## src/rtl/tc_ps_gp_wr_ctl.sv

```systemverilog
// rtl/tc_ps_gp_wr_ctl.sv - AXI3 GP0 write slave bridging each W beat to a local register-bus write
module tc_ps_gp_wr_ctl #(
  parameter int WR_GAP    = 0,
  parameter bit CHK_WLAST = 1'b1
) (
  input  logic        clk,
  input  logic        rst,
  output logic [31:0] addr,
  output logic [31:0] data,
  output logic [3:0]  be,
  output logic        wren,
  input  logic [31:0] M_AXI_GP0_0_awaddr,
  input  logic [1:0]  M_AXI_GP0_0_awburst,
  input  logic [11:0] M_AXI_GP0_0_awid,
  input  logic [3:0]  M_AXI_GP0_0_awlen,
  input  logic [2:0]  M_AXI_GP0_0_awsize,
  input  logic [3:0]  M_AXI_GP0_0_awcache,
  input  logic [1:0]  M_AXI_GP0_0_awlock,
  input  logic [2:0]  M_AXI_GP0_0_awprot,
  input  logic [3:0]  M_AXI_GP0_0_awqos,
  input  logic        M_AXI_GP0_0_awvalid,
  output logic        M_AXI_GP0_0_awready,
  input  logic [31:0] M_AXI_GP0_0_wdata,
  input  logic [3:0]  M_AXI_GP0_0_wstrb,
  input  logic [11:0] M_AXI_GP0_0_wid,
  input  logic        M_AXI_GP0_0_wlast,
  input  logic        M_AXI_GP0_0_wvalid,
  output logic        M_AXI_GP0_0_wready,
  output logic [11:0] M_AXI_GP0_0_bid,
  output logic [1:0]  M_AXI_GP0_0_bresp,
  output logic        M_AXI_GP0_0_bvalid,
  input  logic        M_AXI_GP0_0_bready
);

  typedef enum logic [2:0] {
    S_CMPT  = 3'd0,
    S_IDLE  = 3'd1,
    S_DATA  = 3'd2,
    S_WRITE = 3'd3,
    S_RESP  = 3'd4
  } state_t;

  localparam logic [3:0] GAP = 4'(WR_GAP);

  state_t      r_state;
  logic        r_awready;
  logic        r_wready;
  logic        r_bvalid;
  logic [1:0]  r_bresp;
  logic [11:0] r_bid;
  logic [11:0] r_id;
  logic [31:0] r_addr;
  logic [31:0] r_data;
  logic [3:0]  r_be;
  logic        r_wren;
  logic [31:0] r_cur_addr;
  logic [3:0]  r_len;
  logic [1:0]  r_burst;
  logic [3:0]  r_beat;
  logic        r_err;
  logic [3:0]  r_gap;

  logic [31:0] w_mask;
  logic        w_wrap_ok;
  logic [31:0] w_next_addr;
  logic        w_last_beat;
  logic        w_unused;

  // Size, cache/lock/prot/qos and wid carry nothing this bridge can act on.
  assign w_unused = ^{M_AXI_GP0_0_awsize, M_AXI_GP0_0_awcache, M_AXI_GP0_0_awlock,
                      M_AXI_GP0_0_awprot, M_AXI_GP0_0_awqos, M_AXI_GP0_0_wid};

  assign w_last_beat = (r_beat == r_len);
  assign w_mask      = ((32'(r_len) + 32'd1) << 2) - 32'd1;
  assign w_wrap_ok   = (r_len == 4'd1) || (r_len == 4'd3) || (r_len == 4'd7) || (r_len == 4'd15);

  // Illegal WRAP lengths fall back to INCR rather than erroring.
  always_comb begin
    w_next_addr = r_cur_addr + 32'd4;
    if (r_burst == 2'b00) begin
      w_next_addr = r_cur_addr;
    end else if (r_burst == 2'b10 && w_wrap_ok) begin
      w_next_addr = (r_cur_addr & ~w_mask) | ((r_cur_addr + 32'd4) & w_mask);
    end
  end

  always_ff @(posedge clk) begin
    if (rst) begin
      r_state    <= S_CMPT;
      r_awready  <= 1'b0;
      r_wready   <= 1'b0;
      r_bvalid   <= 1'b0;
      r_bresp    <= 2'b00;
      r_bid      <= 12'd0;
      r_id       <= 12'd0;
      r_addr     <= 32'd0;
      r_data     <= 32'd0;
      r_be       <= 4'd0;
      r_wren     <= 1'b0;
      r_cur_addr <= 32'd0;
      r_len      <= 4'd0;
      r_burst    <= 2'b00;
      r_beat     <= 4'd0;
      r_err      <= 1'b0;
      r_gap      <= 4'd0;
    end else begin
      case (r_state)
        S_CMPT: begin
          r_awready <= 1'b1;
          r_state   <= S_IDLE;
        end
        S_IDLE: begin
          if (M_AXI_GP0_0_awvalid) begin
            r_awready  <= 1'b0;
            r_id       <= M_AXI_GP0_0_awid;
            r_cur_addr <= M_AXI_GP0_0_awaddr;
            r_len      <= M_AXI_GP0_0_awlen;
            r_burst    <= M_AXI_GP0_0_awburst;
            r_beat     <= 4'd0;
            r_err      <= 1'b0;
            r_wready   <= 1'b1;
            r_state    <= S_DATA;
          end
        end
        S_DATA: begin
          if (M_AXI_GP0_0_wvalid) begin
            r_wready <= 1'b0;
            r_addr   <= r_cur_addr;
            r_data   <= M_AXI_GP0_0_wdata;
            r_be     <= M_AXI_GP0_0_wstrb;
            r_wren   <= 1'b1;
            if (CHK_WLAST && (M_AXI_GP0_0_wlast != w_last_beat)) begin
              r_err <= 1'b1;
            end
            r_gap   <= GAP;
            r_state <= S_WRITE;
          end
        end
        S_WRITE: begin
          r_wren <= 1'b0;
          if (r_gap != 4'd0) begin
            r_gap <= r_gap - 4'd1;
          end else if (w_last_beat) begin
            r_bvalid <= 1'b1;
            r_bresp  <= r_err ? 2'b10 : 2'b00;
            r_bid    <= r_id;
            r_state  <= S_RESP;
          end else begin
            r_beat     <= r_beat + 4'd1;
            r_cur_addr <= w_next_addr;
            r_wready   <= 1'b1;
            r_state    <= S_DATA;
          end
        end
        S_RESP: begin
          if (M_AXI_GP0_0_bready) begin
            r_bvalid <= 1'b0;
            r_state  <= S_CMPT;
          end
        end
        default: r_state <= S_CMPT;
      endcase
    end
  end

  assign addr                = r_addr;
  assign data                = r_data;
  assign be                  = r_be;
  assign wren                = r_wren;
  assign M_AXI_GP0_0_awready = r_awready;
  assign M_AXI_GP0_0_wready  = r_wready;
  assign M_AXI_GP0_0_bid     = r_bid;
  assign M_AXI_GP0_0_bresp   = r_bresp;
  assign M_AXI_GP0_0_bvalid  = r_bvalid;

endmodule

```

## config.mk

```make
export PLATFORM = ihp-sg13g2
export DESIGN_NAME = tc_ps_gp_wr_ctl
export DESIGN_NICKNAME = d
export VERILOG_FILES = /design/src/rtl/tc_ps_gp_wr_ctl.sv
export SDC_FILE = /design/constraint.sdc
export NUM_CORES = 1
export LEC_CHECK = 0
export BUFFER_PORTS_ARGS = -buffer_cell sg13g2_buf_2
export CORE_ASPECT_RATIO = 1.25
export CORE_MARGIN = 20
export CORE_UTILIZATION = 35
export DETAILED_ROUTE_END_ITERATION = 8
export GPL_ROUTABILITY_DRIVEN = 0
export PLACE_DENSITY = 0.55
export SKIP_LAST_GASP = 1
export SYNTH_ARGS = -nofsm -noshare
export SYNTH_HDL_FRONTEND = slang
export SYNTH_SLANG_ARGS = --single-unit
```

## constraint.sdc

```tcl
create_clock -name clk -period 1.66 [get_ports clk]
set_input_delay 0.249 -clock clk [delete_from_list [all_inputs] [get_ports clk]]
set_output_delay 0.249 -clock clk [all_outputs]
set_load 0.02 [all_outputs]
```

Word-level counts from Yosys, hierarchy flattened
Cells that the tools add are included.
{"block": "word_totals", "reg_bits": 148, "latchBits": 0, "ramBits": 0, "mem_bits_ro": 0, "output_inout_bits": 86, "word_cells": 108, "mem_count": 0}
{"block": "classes", "n_addsub": 5, "n_mul": 0, "div_mod_pow": 0, "order_cmp": 0, "n_eq_ne": 20, "shifts": 0, "n_mux": 36, "bitwise": 5, "reduce_logical": 25}
{"operator": "two-way mux 32 bit", "n": 5}
{"operator": "bitwise AND 32 bit", "n": 2}
{"operator": "one-hot mux 32 bit (2 select lines)", "n": 1}
{"operator": "adder 32 x 3 -> 32 bit (second input constant)", "n": 1}
{"operator": "inverter 32 bit", "n": 1}
{"operator": "OR 32 bit", "n": 1}
{"operator": "two-way mux 4 bit", "n": 5}
{"operator": "!= test 2 bit (second input constant)", "n": 9}
{"operator": "one-hot mux 4 bit (2 select lines)", "n": 2}
{"operator": "AND reduction 4 bit", "n": 4}
{"operator": "two-way mux 3 bit", "n": 5}
{"operator": "one-hot mux 3 bit (5 select lines)", "n": 1}
{"operator": "two-way mux 1 bit", "n": 11}
{"operator": "AND reduction 5 bit", "n": 2}
{"operator": "nonzero test 2 bit", "n": 5}
{"operator": "one-hot mux 1 bit (2 select lines)", "n": 4}
{"operator": "AND reduction 2 bit", "n": 4}
{"operator": "subtractor 7 x 1 -> 8 bit (second input constant)", "n": 1}
{"operator": "== test 3 x 2 -> 1 bit (second input constant)", "n": 2}
{"operator": "AND reduction 3 bit", "n": 2}
{"operator": "adder 4 x 1 -> 5 bit (second input constant)", "n": 1}
{"operator": "adder 4 x 1 -> 4 bit (second input constant)", "n": 1}
{"operator": "== test 4 x 1 -> 1 bit (second input constant)", "n": 1}
{"operator": "== test 4 x 2 -> 1 bit (second input constant)", "n": 1}
{"operator": "other kinds (17)", "n": 19}

Longest topological paths before layout
Gate-level depths: netlist of run 1.
{"block": "logic_depth", "ltp_word": 10, "mapped_depth": 10, "depth_no_buf": 6}

Least setup slack after synthesis of run 1
No wires, ideal clock.
{"block": "synth_path", "path_kind": "register to register", "startpoint": "reg r_beat[1]", "endpoint": "reg r_cur_addr[30]", "setup_ns": 0.138, "arrival_time_ns": 1.215, "required_time_ns": 1.522, "path_slack_ns": 0.307, "stages_incl_launch_ff": 8, "path_buffers": 1, "path_cell_list": "dfrbpq_1 -> xor2_1 -> nor4_2 -> nor2_2 -> o21ai_1 -> buf_8 -> nand2_2 -> a221oi_1"}
{"block": "synth_via", "elab_chain_len": 3}
{"item": "from (decl)", "line_no": "59", "source": "logic [3:0] r_beat;"}
{"item": "from (signal assigned)", "line_no": "149", "source": "r_beat <= r_beat + 4'd1;"}
{"item": "== test 4 bit", "line_no": "73", "source": "assign w_last_beat = (r_beat == r_len);"}
{"item": "!= test 2 bit (no line)"}
{"item": "AND reduction 5 bit (no line)"}
{"item": "to (signal assigned)", "line_no": "116", "source": "r_cur_addr <= M_AXI_GP0_0_awaddr;"}
{"item": "to (signal assigned)", "line_no": "150", "source": "r_cur_addr <= w_next_addr;"}
{"item": "to (decl)", "line_no": "56", "source": "logic [31:0] r_cur_addr;"}
No other way between the ends.
A chain may end at the register's enable or synchronous reset.

Worst setup path after layout of run 1
{"block": "layout_path", "startpoint": "reg r_cur_addr[7]", "endpoint": "reg r_cur_addr[16]"}
{"block": "layout_via", "elab_chain_len": 8}
{"item": "adder 32 x 3 -> 32 bit (*)", "line_no": "79, 83"}
{"item": "bitwise AND 32 bit", "line_no": "83", "source": "w_next_addr = (r_cur_addr & ~w_mask) | ((r_cur_addr + 32'd4) & w_mask);"}
{"item": "OR 32 bit", "line_no": "83"}
{"item": "two-way mux 32 bit (*)", "line_no": "82", "source": "end else if (r_burst == 2'b10 && w_wrap_ok) begin"}
{"item": "two-way mux 32 bit (*)", "line_no": "80", "source": "if (r_burst == 2'b00) begin"}
{"item": "two-way mux 32 bit (*)", "line_no": "143", "source": "end else if (w_last_beat) begin"}
{"item": "two-way mux 32 bit (*)", "line_no": "141", "source": "if (r_gap != 4'd0) begin"}
{"item": "one-hot mux 32 bit (2 select lines) (*)", "line_no": "107", "source": "case (r_state)"}
Mark *: on every way between the ends. The rest lies on a longest branch, timed or not. The select of a mux whose other input is x is not followed.

==> flow_metrics.tcl, run 1 <==
set metrics [dict create \
    vdd_drop_max_uv 7330 \
    crit_buf_inv 1 \
    max_stage_delay_ns 0.25 \
    grt_pass1_wl_um 46900 \
    layout_min_cycle_time_ns 1.56 \
    total_leakage_power_nw 1260 \
    syn_area_mm2 0.0132 \
    vias 6699 \
    ant_nets 0 \
    clock_latency_ns 0.37 \
    root_buffer "buf_8" \
    path_clk_slew_ns 0.03 \
    tap-cell-count 0 \
    wl_metal2_um 17000 \
    hold_viol 0 \
    nets 1375 \
    portBuffers 176 \
    path_cells "and4_1 -> nand4_1 -> buf_1 -> nor3_2 -> and2_1 -> a22oi_1 -> o21ai_1" \
    netlist.top_cell.by_area "dfrbpq_1" \
    synth_cells 841 \
    postCtsHoldBufs 0 \
    ys_ff_latch 147 \
    multi_input_area_mm2 0.00531 \
    cts_sinks 147 \
    synth_area_leaders "dfrbpq_1, nand2_1, a21oi_1, buf_1, o21ai_1" \
    ios 206 \
    layout-drive-gt1-share_pct 19.4 \
    wl_per_cell_um 24.1 \
    cts_tree "done" \
    timing.fmax_mhz 641 \
    cpLargestDelayFamily "simple AND/OR/NAND/NOR gates" \
    drv_cap 0 \
    dieArea_mm2 0.0549 \
    end_kind "register" \
    dp_hpwl_um 24200 \
    worstPathMaxFanout 7 \
    antenna-diode-count 0 \
    initial_core_util_pct 35.9 \
    violations "fanout limit" \
    syn_to_final_growth_pct 34.3 \
    seqCellArea_mm2 0.00720 \
    finalSetupTns_ns 0 \
    die_w_um 214 \
    outcome "finished with violations" \
    cts_resized 0 \
    finClkSkew_ns 0.00514 \
    relSlewSlack_pct 86.3 \
    yosysSeqAreaShare_pct 54.6 \
    hold_ws_ns 0.0373 \
    cts_max_path_buffers 3 \
    cp_data_arrival_time_ns 1.80 \
    cts_made_buffers 49 \
    drv_fanout 1 \
    period_share_pct 93.9 \
    power_density_mw_per_mm2 622 \
    startpoint_type "register" \
    via_per_inst 5.29 \
    slowest_stage "nor3_2" \
    row_count 56 \
    drv_slew 0 \
    hold_path.class "in -> reg" \
    htree_levels 5 \
    route.metal3.wl_um 13000 \
    finalWirelength_um 30500 \
    yosys.cell_types.count 34 \
    avgSynthCellArea_um2 15.7 \
    die_h_um 257 \
    firstDrtPassIters 5 \
    fillerInstances 2288 \
    drc 0 \
    synth.most_common_cell "nand2_1" \
    core_area_mm2 0.0367 \
    metal4WireLength_um 569 \
    cts_setup_buffers 0 \
    yosys_warnings 1 \
    rsz0062_at_grt "no" \
    grtUsageTotal_pct 7.52 \
    crit_required_ns 1.90 \
    yosys-top-cells-count "nand2_1, dfrbpq_1, a21oi_1" \
    drt_iter0_markers 314 \
    crit_type "reg -> reg" \
    gr-total-overflow 0 \
    synth_top_area_share_pct 54.6 \
    grt_antenna_before_repair 0 \
    worst_slew_pin_slew_ns 0.344 \
    first_global_vias 6967 \
    setup_viol 0 \
    grt_max_degree 17 \
    ys.flop_type "dfrbpq_1" \
]
worst reg2reg max path, stage delays in order, from the launching register on:
cell and delay (ns):
dfrbpq_1 0.20, and4_1 0.19, nand4_1 0.21, buf_1 0.19, nor3_2 0.25, and2_1 0.21
a22oi_1 0.08, o21ai_1 0.09
power by group:
part | internal (mW) | switching (mW) | total (mW)
logic | 0.533 | 0.870 | 1.40
clock network | 2.88 | 1.26 | 4.13
registers | 5.28 | 0.187 | 5.47
total | 8.69 | 2.31 | 11.0
registers in the layout, indices dropped and copies added, names as in the netlist, 2 cells and up:
name,cells
r_len,4
be,4
r_beat,4
M_AXI_GP0_0_bid,12
r_cur_addr,32
r_id,12
data,32
addr,32
r_gap,4
r_state,3
r_burst,2
placed cells by master, fill, tap and decap left out:
cell / Yosys / final
a21o_1: 5 / 5
a21oi_1: 142 / 142
a221oi_1: 8 / 8
a22oi_1: 19 / 19
and2_1: 11 / 11
and3_1: 4 / 4
and4_1: 3 / 3
buf_1: 57 / 96
buf_16: 0 / 16
buf_2: 10 / 189
buf_4: 1 / 1
buf_8: 2 / 34
dfrbpq_1: 147 / 147
inv_1: 15 / 28
mux2_1: 1 / 1
nand2_1: 228 / 228
nand2_2: 1 / 1
nand2b_1: 15 / 15
nand3_1: 24 / 24
nand3b_1: 4 / 4
nand4_1: 10 / 10
nor2_1: 35 / 35
nor2_2: 1 / 1
nor2b_1: 13 / 13
nor3_1: 15 / 15
nor3_2: 1 / 1
nor4_1: 6 / 6
nor4_2: 3 / 3
o21ai_1: 44 / 44
or2_1: 3 / 3
or3_1: 2 / 2
or4_1: 1 / 1
tiehi: 1 / 147
tielo: 1 / 1
xor2_1: 8 / 8
path summary, 6_finish.rpt:
path,startpoint,end,slack [ns],depth (start not counted)
worst max register to register,r_cur_addr[7],r_cur_addr[16],0.10,7
worst min-delay path,M_AXI_GP0_0_bready,M_AXI_GP0_0_bvalid,0.04,2
worst min register to register,r_err,r_err,0.28,2
worst max-delay path,r_cur_addr[7],r_cur_addr[16],0.10,7
final cells by class:
cell class | instances | share of cell area [%]
clock buffer | 49 | 8.50
clock inverter | 13 | 0.400
inverter | 15 | 0.461
multi-input combinational | 607 | 30.0
sequential | 147 | 40.7
tie | 148 | 6.07
timing repair buffer | 287 | 13.8
cell families after synthesis:
family	synth area share [%]
AO/OA/AOI/OAI	15.7
flip-flops	54.6
AND/OR/NAND/NOR	23.6
buffers and inverters	4.92
other	0.110
XOR/XNOR	0.881
multiplexers	0.138
metal layers:
metal / GRT usage [%] / vias up / part of all wire [%]
Metal5: 0 / - / 0.029
Metal3: 11.3 / 91 / 43
Metal1: - / 3645 / -
Metal2: 19.7 / 2961 / 56
Metal4: 0.0404 / 2 / 1.9
stage by stage:
stage               instance area, um2  setup slack, ns  total power [mW]  util [%]  cells
floorplan                        14200            0.307              6.37         -    987
global placement                 16100           0.0893              6.88      43.8   1198
detailed placement               16100           0.0745              6.89      43.8   1198
CTS                              17600           0.0759              11.1      48.1   1260
global route                     17700          0.00638              11.5      48.2   1266
finish                           17700            0.101              11.0      48.2   1266
Power figures use the tool's default switching activity.
==> inputs of run 2 (changes only) <==
--- a/config.mk
+++ b/config.mk
@@ -9,6 +9,7 @@
 export CORE_ASPECT_RATIO = 1.25
 export CORE_MARGIN = 20
 export CORE_UTILIZATION = 35
+export CTS_BUF_LIST = sg13g2_buf_16
 export DETAILED_ROUTE_END_ITERATION = 8
 export GPL_ROUTABILITY_DRIVEN = 0
 export PLACE_DENSITY = 0.55
==> run 2 against run 1 <==
Effect of this change:
- the flow still finishes with violations (fanout limit)
- maximum frequency rose by 0.48%
- die area did not move
- via count rose by 0.15%
- core utilization rose by 2.0 points
- clock skew fell by 0.0016 ns
- critical path depth did not move
- power rose by 15%
- first-iteration DRC count fell by 0.96%
- final cell count did not move
- critical path type unchanged
- largest power group is now the clock network
==> flow_metrics.tcl, run 2 (synthesis results as in run 1) <==
set metrics [dict create \
    r2r_start "r_cur_addr[7]" \
    die_h_um 257 \
    dp.cells 1198 \
    gr-total-overflow 0 \
    first_global_vias 6962 \
    worst_slew_pin_slew_ns 0.354 \
    drt_iter0_markers 311 \
    dp_hpwl_um 24200 \
    hold_viol 0 \
    p_total_mw 12.7 \
    power_switching_mw 2.57 \
    cts_made_buffers 49 \
    cts_resized 0 \
    row_count 56 \
    cts_sinks 147 \
    finalSetupTns_ns 0 \
    dieArea_mm2 0.0549 \
    nets 1375 \
    power_density_mw_per_mm2 689 \
    cts_tree "done" \
    path_cells "and4_1 -> nand4_1 -> buf_1 -> nor3_2 -> and2_1 -> a22oi_1 -> o21ai_1" \
    design_area_mm2 0.0184 \
    violations "fanout limit" \
    via_per_inst 5.30 \
    startpoint_type "register" \
    cp_data_arrival_time_ns 1.70 \
    drv_fanout 1 \
    final-instance-count-excl-fill 1266 \
    min_to "M_AXI_GP0_0_bvalid" \
    wl_per_cell_um 24.2 \
    drv_cap 0 \
    grt_pass1_wl_um 47100 \
    crit_required_ns 1.81 \
    ant_nets 0 \
    grtUsageTotal_pct 7.55 \
    finClkSkew_ns 0.00349 \
    timing.fmax_mhz 644 \
    hold_path.class "in -> reg" \
    relSlewSlack_pct 85.9 \
    crit_type "reg -> reg" \
    drv_slew 0 \
    antenna-diode-count 0 \
    layout_min_cycle_time_ns 1.55 \
    final_common_cell "nand2_1" \
    fillerInstances 2217 \
    reg2reg_depth 7 \
    drc 0 \
    cts_max_path_buffers 3 \
    clock_latency_ns 0.28 \
    vdd_drop_max_uv 15500 \
    seq_power_share_pct 43.2 \
    portBuffers 176 \
    p_clk_share_pct 45.8 \
    hold_ws_ns 0.122 \
    tap-cell-count 0 \
    die_w_um 214 \
    initial_core_util_pct 35.9 \
    slowest_stage "nor3_2" \
    vias 6709 \
    final_cell_mix "nand2_1, buf_2, dfrbpq_1, tiehi, a21oi_1" \
    syn_to_final_growth_pct 39.7 \
    grt_antenna_before_repair 0 \
    end_kind "register" \
    path_clk_slew_ns 0.02 \
    total_leakage_power_nw 1240 \
    post_dp_cell_area_mm2 0.0161 \
    grt_max_degree 17 \
    worstHoldStart "M_AXI_GP0_0_bready" \
    root_buffer "buf_16" \
    layout-drive-gt1-share_pct 19.4 \
    hold_depth 2 \
    setup_viol 0 \
    finalWirelength_um 30600 \
    r2r_end "r_cur_addr[16]" \
    ios 206 \
    rsz0062_at_grt "no" \
    reg2reg_slack_ns 0.11 \
    firstDrtPassIters 6 \
    period_share_pct 93.5 \
    worstPathMaxFanout 7 \
    core_area_mm2 0.0367 \
    htree_levels 5 \
    crit_start "r_cur_addr[7]" \
    outcome "finished with violations" \
    comb_power_share_pct 11.0 \
    swShare_pct 20.2 \
    internal_power_mw 10.1 \
    max_stage_delay_ns 0.25 \
]
## run 2: cell types whose count changed in the layout (fill, tap and decap cells not counted)
| cell | change |
|---|---|
| buf_16 | +33 |
| buf_8 | -33 |
## run 2: metal layers
layer	global-route usage [%]	wire length, um	share of wire, %
Metal2	19.8	17100	56
Metal3	11.3	13100	43
Metal4	0.0404	451	1.5
Metal5	0	0	0
## run 2: what timing repair did
action	in CTS	in global routing
hold buffers	0	0
hold endpoints to repair	0	0
setup buffers	0	6
endpoints found under the setup margin	0	12
## run 2: area by class of cell
| type | instances | area (um2) | area share (%) |
|---|---|---|---|
| repair buffers | 287 | 2450 | 13.3 |
| multi-input cells | 607 | 5310 | 28.9 |
| flip-flops and latches | 147 | 7200 | 39.1 |
| inverters | 15 | 81.6 | 0.443 |
| tie cells | 148 | 1070 | 5.83 |
| clock inverters | 13 | 70.8 | 0.384 |
| clock buffers | 49 | 2220 | 12.1 |
## run 2: power by group through the flow
stage	sequential, mW	clock (mW)	combinational, mW
final	5.48	5.81	1.40
after global routing	5.51	6.05	1.58
after CTS	5.48	5.87	1.39
after detailed placement	5.51	0	1.38
after global placement	5.51	0	1.37
after floorplan	5.50	0	0.868
## run 2: worst max-delay path by stage
stage | end | slack (ns) | cells past startpoint
2_1_floorplan | r_cur_addr[30] | 0.31 | 7
3_3_place_gp | r_cur_addr[14] | 0.09 | 7
3_5_place_dp | r_cur_addr[11] | 0.07 | 7
4_1_cts | r_cur_addr[11] | 0.08 | 7
5_1_grt | r_cur_addr[21] | 0.009 | 7
6_report | r_cur_addr[16] | 0.11 | 7
## run 2: worst max-delay path: cells and delay by family (launching register included)
| family | cells | cell delay, ns |
|---|---|---|
| compound gates | 2 | 0.17 |
| simple gates | 4 | 0.86 |
| buf+inv | 1 | 0.19 |
| flops | 1 | 0.20 |
## run 2: through the flow
step | worst slack, ns | util, %
global placement | 0.0893 | 43.8
finish | 0.108 | 50.2
CTS | 0.0754 | 50.1
global route | 0.00858 | 50.2
floorplan | 0.307 | -
detailed placement | 0.0745 | 43.8
==> inputs of run 3 (changes only) <==
--- a/config.mk
+++ b/config.mk
@@ -6,13 +6,15 @@
 export NUM_CORES = 1
 export LEC_CHECK = 0
 export BUFFER_PORTS_ARGS = -buffer_cell sg13g2_buf_2
+export CAP_MARGIN = 20
 export CORE_ASPECT_RATIO = 1.25
 export CORE_MARGIN = 20
-export CORE_UTILIZATION = 35
+export CORE_UTILIZATION = 54
 export CTS_BUF_LIST = sg13g2_buf_16
 export DETAILED_ROUTE_END_ITERATION = 8
 export GPL_ROUTABILITY_DRIVEN = 0
-export PLACE_DENSITY = 0.55
+export PLACE_DENSITY = 0.8
+export RECOVER_POWER = 25
 export SKIP_LAST_GASP = 1
 export SYNTH_ARGS = -nofsm -noshare
 export SYNTH_HDL_FRONTEND = slang
==> run 3 against run 2 <==
Effect of this change:
- the run still ends with fanout limit unresolved
- combinational power decreased by 4%
- clock skew rose by 0.00066 ns
- sequential power is essentially flat
- wire length is 3.9% lower
- sequential share of layout area is 0.44 points higher
- cell area fell by 1.1%
- flip-flop and latch count unchanged
- power down 0.60%
- worst setup slack better by 0.023 ns
==> flow_metrics.tcl, run 3 (synthesis results as in run 1) <==
set metrics [dict create \
    fillerInstances 1057 \
    power_switching_mw 2.53 \
    cts_resized 0 \
    internal_power_mw 10.1 \
    drv_slew 0 \
    wl_metal2_um 16500 \
    rsz0062_at_grt "no" \
    layout-drive-gt1-share_pct 14.5 \
    crit_start "r_cur_addr[8]" \
    route.metal3.wl_um 11800 \
    hold_path.class "in -> reg" \
    crit_top_cell "o21ai_1" \
    finalSetupTns_ns 0 \
    hold_viol 0 \
    r2r_end "r_cur_addr[31]" \
    use_metal4_pct 0.198 \
    path_cells "and4_1 -> nand4_1 -> buf_1 -> nor4_2 -> nand3_1 -> o21ai_1 -> o21ai_1" \
    p_total_mw 12.6 \
    cts_made_buffers 49 \
    cp_data_arrival_time_ns 1.69 \
    gr-total-overflow 0 \
    wl_per_cell_um 23.5 \
    final_cell_mix "nand2_1, buf_1, dfrbpq_1, tiehi, a21oi_1" \
    ios 206 \
    metal4WireLength_um 1140 \
    clock_latency_ns 0.28 \
    dp_hpwl_um 22500 \
    ant_nets 0 \
    layout_min_cycle_time_ns 1.53 \
    crit_required_ns 1.82 \
    power_density_mw_per_mm2 692 \
    total_leakage_power_nw 465 \
    tap-cell-count 0 \
    core_area_mm2 0.0237 \
    drt_iter0_markers 391 \
    vias 6859 \
    final_common_cell "nand2_1" \
    syn_to_final_growth_pct 38.2 \
    worstPathMaxFanout 8 \
    top_usage_layer "Metal2" \
    cts_tree "done" \
    firstDrtPassIters 5 \
    initial_core_util_pct 55.7 \
    die_h_um 215 \
    cts_setup_buffers 0 \
    grtUsageTotal_pct 10.4 \
    grt_antenna_before_repair 0 \
    portBuffers 176 \
    max_stage_delay_ns 0.29 \
    grt_max_degree 17 \
    die_w_um 180 \
    p_clk_share_pct 45.8 \
    crit_type "reg -> reg" \
    cts_sinks 147 \
    end_kind "register" \
    seqCellArea_mm2 0.00720 \
    row_count 45 \
    worst_slew_pin_slew_ns 0.346 \
    setup_viol 0 \
    relSlewSlack_pct 86.2 \
    timing.fmax_mhz 654 \
    grt_pass1_wl_um 45800 \
    metal2_usage_pct 28.7 \
    r2r_start "r_cur_addr[8]" \
    dieArea_mm2 0.0386 \
    root_buffer "buf_16" \
    comb_power_share_pct 10.7 \
    violations "fanout limit" \
    swShare_pct 20.1 \
    outcome "finished with violations" \
    multi_input_area_mm2 0.00531 \
    postCtsHoldBufs 0 \
    htree_levels 5 \
    antenna-diode-count 0 \
    drv_cap 0 \
    grt_use_metal3_pct 14.3 \
    reg2reg_slack_ns 0.13 \
    finalWirelength_um 29500 \
    first_global_vias 6792 \
    nets 1363 \
    drc 0 \
    endpoint "r_cur_addr[31]" \
    period_share_pct 92.1 \
    path_clk_slew_ns 0.02 \
    finClkSkew_ns 0.00415 \
    cts_max_path_buffers 3 \
    startpoint_type "register" \
    reg2reg_depth 7 \
    slowest_stage "nor4_2" \
    seq_power_share_pct 43.6 \
    drv_fanout 1 \
    via_per_inst 5.47 \
    vdd_drop_max_uv 19200 \
]
## run 3: per-layer routing
layer / vias up / share of wire [%]
Metal1: 3639 / -
Metal2: 3043 / 56
Metal5: - / 0
Metal3: 177 / 40
Metal4: 0 / 3.9
## run 3: cell type report
| cell class | instances | share of cell area, % |
|---|---|---|
| multi-input combinational | 607 | 29.2 |
| tie | 148 | 5.90 |
| inverter | 15 | 0.448 |
| timing repair buffer | 275 | 12.3 |
| sequential | 147 | 39.5 |
| clock buffer | 49 | 12.2 |
| clock inverter | 13 | 0.389 |
## run 3: critical path: cells and delay by family, from the launching register on
family | cells | cell delay [ns]
buffers and inverters | 1 | 0.17
flip-flops | 1 | 0.23
AND/OR/NAND/NOR | 4 | 0.82
AO/OA/AOI/OAI | 2 | 0.19
## run 3: how the worst min path moves through the flow
| stage | start | to | slack [ns] | depth (start not counted) |
|---|---|---|---|---|
| 2_1_floorplan | r_err | r_err | 0.26 | 2 |
| 3_5_place_dp | r_err | r_err | 0.28 | 2 |
| 5_1_grt | M_AXI_GP0_0_bready | M_AXI_GP0_0_bvalid | 0.11 | 2 |
| 6_report | M_AXI_GP0_0_bready | M_AXI_GP0_0_bvalid | 0.13 | 2 |
| 4_1_cts | M_AXI_GP0_0_bready | M_AXI_GP0_0_bvalid | 0.10 | 2 |
| 3_3_place_gp | r_err | r_err | 0.28 | 2 |
## run 3: power groups by stage
stage                     Sequential (mW)  Combinational [mW]  Clock, mW
after floorplan                      5.50               0.868          0
after global placement               5.51                1.31          0
after detailed placement             5.52                1.33          0
after CTS                            5.49                1.35       5.80
after global routing                 5.53                1.51       5.97
final                                5.49                1.35       5.77
## run 3: per-stage QoR
stage	hold WS [ns]	worst slack (ns)	util [%]	instance area, um2	cells
finish	0.134	0.132	76.9	18200	1254
global route	0.109	0.00396	76.9	18200	1254
CTS	0.105	0.140	77.3	18300	1254
detailed placement	0.285	0.152	67.7	16000	1192
global placement	0.278	0.165	67.7	16000	1192
floorplan	0.262	0.307	-	14200	987
